$ cat src/rtl/mmss_bcd_counter_if.sv
// Control and display bundle of the minutes:seconds BCD counter.
// The master side drives the control pulses and direction; the slave side is the counter.
interface mmss_bcd_counter_if;
  logic       start_stop;
  logic       clear;
  logic       down;
  logic [3:0] digit0;
  logic [3:0] digit1;
  logic [3:0] digit2;
  logic [3:0] digit3;
  logic       running;
  logic       wrap;

  modport master (
    output start_stop, clear, down,
    input  digit0, digit1, digit2, digit3, running, wrap
  );

  modport slave (
    input  start_stop, clear, down,
    output digit0, digit1, digit2, digit3, running, wrap
  );
endinterface

$ cat src/rtl/mmss_bcd_counter.sv
// Minutes:seconds BCD counter (00:00-59:59, up/down, wrap-around) paced by a
// TICK_DIV-cycle prescaler, with run/stop and clear controls.
module mmss_bcd_counter #(
  parameter int unsigned TICK_DIV = 100_000_000
) (
  input  logic               clk,
  input  logic               rst,
  mmss_bcd_counter_if.slave  bus
);

  localparam int unsigned PW = $clog2(TICK_DIV);
  localparam logic [PW-1:0] PRESC_LAST = PW'(TICK_DIV - 1);

  logic [PW-1:0] presc;
  logic [3:0]    d0, d1, d2, d3;
  logic [3:0]    d0_next, d1_next, d2_next, d3_next;
  logic          carry_out;
  logic          running;
  logic          wrap;
  logic          step;

  // One BCD digit step. Returns {carry/borrow, next value}. A digit above its
  // top is treated as sitting at the top, so every path lands back in range.
  function automatic logic [4:0] bcd_step(
    input logic [3:0] value,
    input logic [3:0] top,
    input logic       dn,
    input logic       en
  );
    if (!en)
      return {1'b0, value};
    if (dn) begin
      if (value == 4'd0)
        return {1'b1, top};
      else if (value > top)
        return {1'b0, top};
      else
        return {1'b0, value - 4'd1};
    end
    if (value >= top)
      return {1'b1, 4'd0};
    return {1'b0, value + 4'd1};
  endfunction

  assign step = running && (presc == PRESC_LAST);

  // Ripple the step through the four digits; the last carry/borrow is the wrap.
  always_comb begin
    logic [4:0] s0, s1, s2, s3;
    // NOTE: every variable written here is assigned on every path, so no latch can be inferred.
    s0        = bcd_step(d0, 4'd9, bus.down, 1'b1);
    s1        = bcd_step(d1, 4'd5, bus.down, s0[4]);
    s2        = bcd_step(d2, 4'd9, bus.down, s1[4]);
    s3        = bcd_step(d3, 4'd5, bus.down, s2[4]);
    d0_next   = s0[3:0];
    d1_next   = s1[3:0];
    d2_next   = s2[3:0];
    d3_next   = s3[3:0];
    carry_out = s3[4];
  end

  // Prescaler, digits, run flag and wrap pulse; priority is rst > clear > step.
  always_ff @(posedge clk) begin
    // NOTE: state registers use non-blocking assignments so all of them update from pre-edge values.
    if (rst) begin
      presc   <= '0;
      d0      <= 4'd0;
      d1      <= 4'd0;
      d2      <= 4'd0;
      d3      <= 4'd0;
      running <= 1'b0;
      wrap    <= 1'b0;
    end else begin
      wrap <= 1'b0;
      if (bus.start_stop)
        running <= ~running;
      if (bus.clear) begin
        presc <= '0;
        d0    <= 4'd0;
        d1    <= 4'd0;
        d2    <= 4'd0;
        d3    <= 4'd0;
      end else if (step) begin
        presc <= '0;
        d0    <= d0_next;
        d1    <= d1_next;
        d2    <= d2_next;
        d3    <= d3_next;
        wrap  <= carry_out;
      end else if (running) begin
        presc <= presc + 1'b1;
      end
    end
  end

  assign bus.digit0  = d0;
  assign bus.digit1  = d1;
  assign bus.digit2  = d2;
  assign bus.digit3  = d3;
  assign bus.running = running;
  assign bus.wrap    = wrap;

endmodule

$ cat src/flat_wrapper.sv
// flat-port wrapper written by rule: the top's interface ports become plain ports
module mmss_bcd_counter_flat 
#(
  parameter int unsigned TICK_DIV = 100_000_000
)
  (clk, rst, bus_start_stop, bus_clear, bus_down, bus_digit0, bus_digit1, bus_digit2, bus_digit3, bus_running, bus_wrap);
  mmss_bcd_counter_if bus_i ();
  input  logic clk;
  input  logic rst;
  input wire logic [$bits(bus_i.start_stop)-1:0] bus_start_stop;
  input wire logic [$bits(bus_i.clear)-1:0] bus_clear;
  input wire logic [$bits(bus_i.down)-1:0] bus_down;
  output wire logic [$bits(bus_i.digit0)-1:0] bus_digit0;
  output wire logic [$bits(bus_i.digit1)-1:0] bus_digit1;
  output wire logic [$bits(bus_i.digit2)-1:0] bus_digit2;
  output wire logic [$bits(bus_i.digit3)-1:0] bus_digit3;
  output wire logic [$bits(bus_i.running)-1:0] bus_running;
  output wire logic [$bits(bus_i.wrap)-1:0] bus_wrap;
  assign bus_i.start_stop = bus_start_stop;
  assign bus_i.clear = bus_clear;
  assign bus_i.down = bus_down;
  assign bus_digit0 = bus_i.digit0;
  assign bus_digit1 = bus_i.digit1;
  assign bus_digit2 = bus_i.digit2;
  assign bus_digit3 = bus_i.digit3;
  assign bus_running = bus_i.running;
  assign bus_wrap = bus_i.wrap;
  mmss_bcd_counter #(.TICK_DIV(TICK_DIV)) u_core (.clk(clk), .rst(rst), .bus(bus_i));
endmodule
$ cat config.mk
export PLATFORM = ihp-sg13g2
export DESIGN_NAME = mmss_bcd_counter_flat
export DESIGN_NICKNAME = d
export VERILOG_FILES = /design/src/rtl/mmss_bcd_counter_if.sv /design/src/rtl/mmss_bcd_counter.sv /design/src/flat_wrapper.sv
export SDC_FILE = /design/constraint.sdc
export NUM_CORES = 1
export LEC_CHECK = 0
export BUFFER_PORTS_ARGS = -buffer_cell sg13g2_buf_2
export CAP_MARGIN = 20
export CORE_UTILIZATION = 30
export CTS_CLUSTER_DIAMETER = 30
export DETAILED_ROUTE_END_ITERATION = 10
export PLACE_DENSITY_LB_ADDON = 0.3
export SYNTH_ARGS = -nofsm -noshare
export SYNTH_HDL_FRONTEND = slang
export SYNTH_SLANG_ARGS = --single-unit
$ cat constraint.sdc
create_clock -name clk -period 1.8 [get_ports clk]
set_input_delay 0.27 -clock clk [delete_from_list [all_inputs] [get_ports clk]]
set_output_delay 0.27 -clock clk [all_outputs]
set_load 0.05 [all_outputs]
==> results of run 1 <==
==> cell usage in the layout, fill, tap and decap left out, types with 10 or more instances in the layout <==
cell,instances
nor2_1,44
dfrbpq_1,43
tiehi,43
nand2_1,22
a21oi_1,21
buf_2,20
buf_1,20
o21ai_1,17
nor3_1,15
nand3_1,14
xnor2_1,14
inv_1,13
xor2_1,12
nand4_1,10
==> power breakdown <==
group / total, uW / switching, uW / internal (uW)
Clock: 415 / 223 / 192
Sequential: 1300 / 3.39 / 1290
Combinational: 61.9 / 45.0 / 16.9
==> per-layer routing <==
layer,global-route usage,part of all wire
Metal5,0,0
Metal4,0,0.011
Metal3,0.06354,0.44
Metal2,0.1073,0.55
==> worst min path at each step <==
stage / endpoint / slack, ns / depth (start not counted)
floorplan: u_core.presc[20]$_SDFFE_PP0P_ / 0.26 / 2
global placement: u_core.presc[20]$_SDFFE_PP0P_ / 0.28 / 2
detailed placement: u_core.presc[20]$_SDFFE_PP0P_ / 0.28 / 2
CTS: u_core.bus.running$_SDFFE_PP0P_ / 0.14 / 2
global route: u_core.bus.running$_SDFFE_PP0P_ / 0.13 / 2
finish: u_core.bus.running$_SDFFE_PP0P_ / 0.16 / 2
==> through the flow <==
stage	power, uW	hold slack [ns]	utilization	instances	setup slack (ns)
after floorplan	1360	0.2646	-	344	0.3707
after global placement	1374	0.2794	0.3444	371	0.2470
after detailed placement	1374	0.2796	0.3444	371	0.2289
after CTS	1798	0.1420	0.3549	385	0.2229
after global routing	1842	0.1279	0.3549	385	0.04762
final	1773	0.1554	0.3549	385	0.2272
==> cell families after synthesis <==
kind of cell,synth area share
buffers and inverters,0.03671
flip-flops,0.4533
AO/OA/AOI/OAI,0.08745
XOR/XNOR,0.08122
multiplexers,0.02343
AND/OR/NAND/NOR,0.3147
other,0.003124
==> worst register-to-register path, stage delays in order, from the launching register on <==
cell      delay (ns)
dfrbpq_1        0.25
nor4_2          0.18
nand4_1         0.16
or4_1           0.24
buf_1           0.17
nor3_2          0.24
a21oi_1         0.12
nor3_1          0.10
==> cell type report <==
cell class	instances	share of cell area
clock buffers	9	0.02457
flip-flops and latches	43	0.3962
repair buffers	40	0.06143
inverters	8	0.008191
clock inverters	5	0.005119
tie cells	45	0.06143
multi-input cells	235	0.4430
==> sequential cells by signal, summed over array words and instances (netlist names) <==
name and flops:
u_core.bus.digit3 3, u_core.bus.digit2 4, u_core.bus.running 1, u_core.presc 27, u_core.bus.digit0 4, u_core.bus.wrap 1
u_core.bus.digit1 3
==> reports/qor.yml, run 1 <==
seq_area_um2: 2107
vias_per_cell: 5.506
dpl.hpwl_um: 5690
cts.sinks: 43
grt_pass1_wl_um: 12470
htreeDepth: 3
avgSynthCellArea_um2: 15.44
placed_area_um2: 5158
num_tap_cells: 0
avgRoutedWirePerCell_um: 19.39
max_cap_viol_count: 0
setup.worst_path.end_class: "register"
area_growth_pct: 14.41
rr_worst_depth: 7
core_area_um2: 14980
post-route-period-util: 0.8738
seq_area_frac_synth: 0.4533
crit_required_ns: 1.91
syn_inst: 301
fin_crit_ns: 1.573
cts_max_path_buffers: 2
dr_wl_metal3_um: 3269
grt_use_total: 0.04139
antenna_cells: 0
cts-buffers-inserted: 9
drv_slew: 0
die_h_um: 159.5
cts_root_buf: "buf_4"
synth_top_area_frac: 0.4533
cp-start-kind: "register"
cp.depth: 7
cp.arrival_ns: 1.68
setup-tns-final_ns: 0
clkLatencyLatePin_ns: 0.23
yosysMostFrequentCell: "nor2_1"
initial_core_util: 0.3102
drv_fanout: 0
grt_antenna_before_repair: 0
routed_wl_um: 7465
multi_input_area_um2: 2355
ys_seq_elements: 43
ys.flop_type: "dfrbpq_1"
drt-initial-drc-count: 163
rows: 32
gp_congestion: 0.4785
fillers: 973
min_from: "rst"
ant_nets: 0
cts_tree: "done"
grt_pass1_vias: 2169
path_delay_family: "simple AND/OR/NAND/NOR gates"
ios: 23
ys_warn_count: 1
synth_area_um2: 4647
relSlewSlack: 0.8537
clock_skew_ns: 0.007328
crit_chain: "nor4_2, nand4_1, or4_1, buf_1, nor3_2, a21oi_1, nor3_1"
crit_path_start: "u_core.presc[9]$_SDFFE_PP0P_"
clk_pin_slew_ns: 0.05
critPathMaxStageDelay_ns: 0.25
endpoint: "u_core.bus.digit2[0]$_SDFFE_PP0P_"
drc_errors: 0
gr-total-overflow: 0
path_buf_inv: 1
ctsHoldBuffers: 0
synth_cell_types: 33
synth_top_cell_by_area: "dfrbpq_1"
crit_type: "register to register"
nets: 387
rsz0062_at_grt: "false"
cp_max_fo: 8
cts_resized: 0
max_freq_mhz: 635.8
tightest_slew_ns: 0.3668
drtPass1Iterations: 4
vias: 2120
r2r_slack_ns: 0.23
die_w_um: 159.5
drive_gt1_frac: 0.08831
yosys-top-cells-count: "nor2_1, dfrbpq_1, nand2_1"
reg2reg_from: "u_core.presc[9]$_SDFFE_PP0P_"
metal4_length_um: 83
crit_slowest_cell: "dfrbpq_1"
cts_setup_buffers: 0
io_buffers: 20
design_area_um2: 5316
setup_viol: 0
p_per_area_nw_per_um2: 333.5
peakVddDrop_mv: 2.912
grt_max_degree: 9
hp-class: "primary input to register"
synth_area_leaders: "dfrbpq_1, nor2_1, xnor2_1"
metal2_length_um: 4111
timing.rr.end: "u_core.bus.digit2[0]$_SDFFE_PP0P_"
status: "completed"
die-area_um2: 25430
final-hold-violation-count: 0
p_leak_uw: 0.6158
(Power assumes the default switching activity.)
==> run 2: changes to the inputs <==
--- a/config.mk
+++ b/config.mk
@@ -7,7 +7,7 @@
 export LEC_CHECK = 0
 export BUFFER_PORTS_ARGS = -buffer_cell sg13g2_buf_2
 export CAP_MARGIN = 20
-export CORE_UTILIZATION = 30
+export CORE_UTILIZATION = 52
 export CTS_CLUSTER_DIAMETER = 30
 export DETAILED_ROUTE_END_ITERATION = 10
 export PLACE_DENSITY_LB_ADDON = 0.3
==> reports/qor.yml, run 2 (synthesized netlist as in run 1, its figures left out) <==
clkLatencyLatePin_ns: 0.23
core_area_um2: 8535
drive_gt1_frac: 0.09351
cp_max_fo: 8
vias_per_cell: 5.743
layout_common_cells: "nor2_1, dfrbpq_1, tiehi"
drc_errors: 0
rows: 24
cts-buffers-inserted: 9
tightest_slew_ns: 0.3650
hp-class: "primary input to register"
routed_wl_um: 7353
htreeDepth: 3
largest_register_ffs: 27
gr-total-overflow: 0
grt_use_total: 0.06622
die-area_um2: 16780
final-hold-violation-count: 0
vias: 2211
nets: 387
setup.worst_path.end_class: "register"
ant_nets: 0
drv_slew: 0
p_per_area_nw_per_um2: 331.4
drv_fanout: 0
grt_pass1_vias: 2243
max_cap_viol_count: 0
area_growth_pct: 14.68
avgRoutedWirePerCell_um: 19.10
grt_max_degree: 9
peakVddDrop_mv: 3.901
setup-tns-final_ns: 0
dpl.hpwl_um: 5552
critPathMaxStageDelay_ns: 0.25
clock_skew_ns: 0.006173
drt-initial-drc-count: 95
crit_chain: "nor4_2, nand4_1, or4_1, buf_1, nor3_2, a21oi_1, nor3_1"
grt_pass1_wl_um: 12540
grt_antenna_before_repair: 0
cp.arrival_ns: 1.67
rsz0062_at_grt: "false"
num_tap_cells: 0
crit_required_ns: 1.90
crit_type: "register to register"
ios: 23
setup_viol: 0
utilization: 0.6244
cp-start-kind: "register"
io_buffers: 20
die_h_um: 129.5
post-route-period-util: 0.8734
crit_slowest_cell: "or4_1"
cts_tree: "done"
max_freq_mhz: 636.1
whs_ns: 0.1647
initial_core_util: 0.5444
cts_setup_buffers: 0
clk_pin_slew_ns: 0.05
cts_root_buf: "buf_4"
p_leak_uw: 0.2191
relSlewSlack: 0.8544
layout_commonest_cell: "nor2_1"
drtPass1Iterations: 4
fin_crit_ns: 1.572
die_w_um: 129.5
regMostFlops: "u_core.presc"
cts.sinks: 43
status: "completed"
cts_max_path_buffers: 2
p_total_uw: 1766
gp_congestion: 0.4503
antenna_cells: 0
-- run 2: changes by cell type in the layout (fill, tap and decap cells not counted) --
| cell | delta |
|---|---|
| nor4_1 | -1 |
| buf_2 | +1 |
| nor4_2 | +1 |
| buf_1 | -1 |
-- run 2: timing repair --
item	4_1_cts	5_1_grt
resized for setup	0	1
hold buffers	0	0
endpoints found under the setup margin	0	3
-- run 2: per-layer routing --
layer | global-route usage | up-vias | wire length (um)
Metal1 | - | 1190 | -
Metal2 | 0.1753 | 972 | 4015
Metal4 | 0 | 0 | 241
Metal5 | 0 | - | 0
Metal3 | 0.09875 | 49 | 3096
-- run 2: final timing paths --
path	from	endpoint	slack (ns)	cells past startpoint
worst max register to register	u_core.presc[9]$_SDFFE_PP0P_	u_core.bus.digit2[0]$_SDFFE_PP0P_	0.23	7
worst min register to register	u_core.presc[20]$_SDFFE_PP0P_	u_core.presc[20]$_SDFFE_PP0P_	0.29	2
worst min-delay path	rst	u_core.bus.running$_SDFFE_PP0P_	0.16	2
worst max-delay path	u_core.presc[9]$_SDFFE_PP0P_	u_core.bus.digit2[0]$_SDFFE_PP0P_	0.23	7
-- run 2: layout make-up --
cell class / instances / area, um2
timing repair buffer: 40 / 328.4
clock inverter: 5 / 27.22
sequential: 43 / 2107
clock buffer: 9 / 130.6
fill: 448 / 3206
tie: 45 / 326.6
inverter: 8 / 43.55
multi-input combinational: 235 / 2366
-- run 2: metrics by stage --
| step | cell area (um2) | setup WS, ns | cells |
|---|---|---|---|
| after global routing | 5329 | 0.06860 | 385 |
| after global placement | 5160 | 0.2694 | 371 |
| after CTS | 5318 | 0.2246 | 385 |
| final | 5329 | 0.2279 | 385 |
| after detailed placement | 5160 | 0.2317 | 371 |
| after floorplan | 4959 | 0.3707 | 344 |
-- run 2: worst max-delay path, delay by kind of cell, from the launching register on --
kind / cells / cell delay (ns)
and+or+nand+nor: 5 / 0.92
AOI/OAI and AO/OA: 1 / 0.11
DFF: 1 / 0.24
buffers and inverters: 1 / 0.17
-- run 2: power by group --
group | total [uW] | internal [uW] | switching, uW
combinational | 63.5 | 17.5 | 46.0
clock | 406 | 192 | 214
sequential | 1300 | 1290 | 3.62
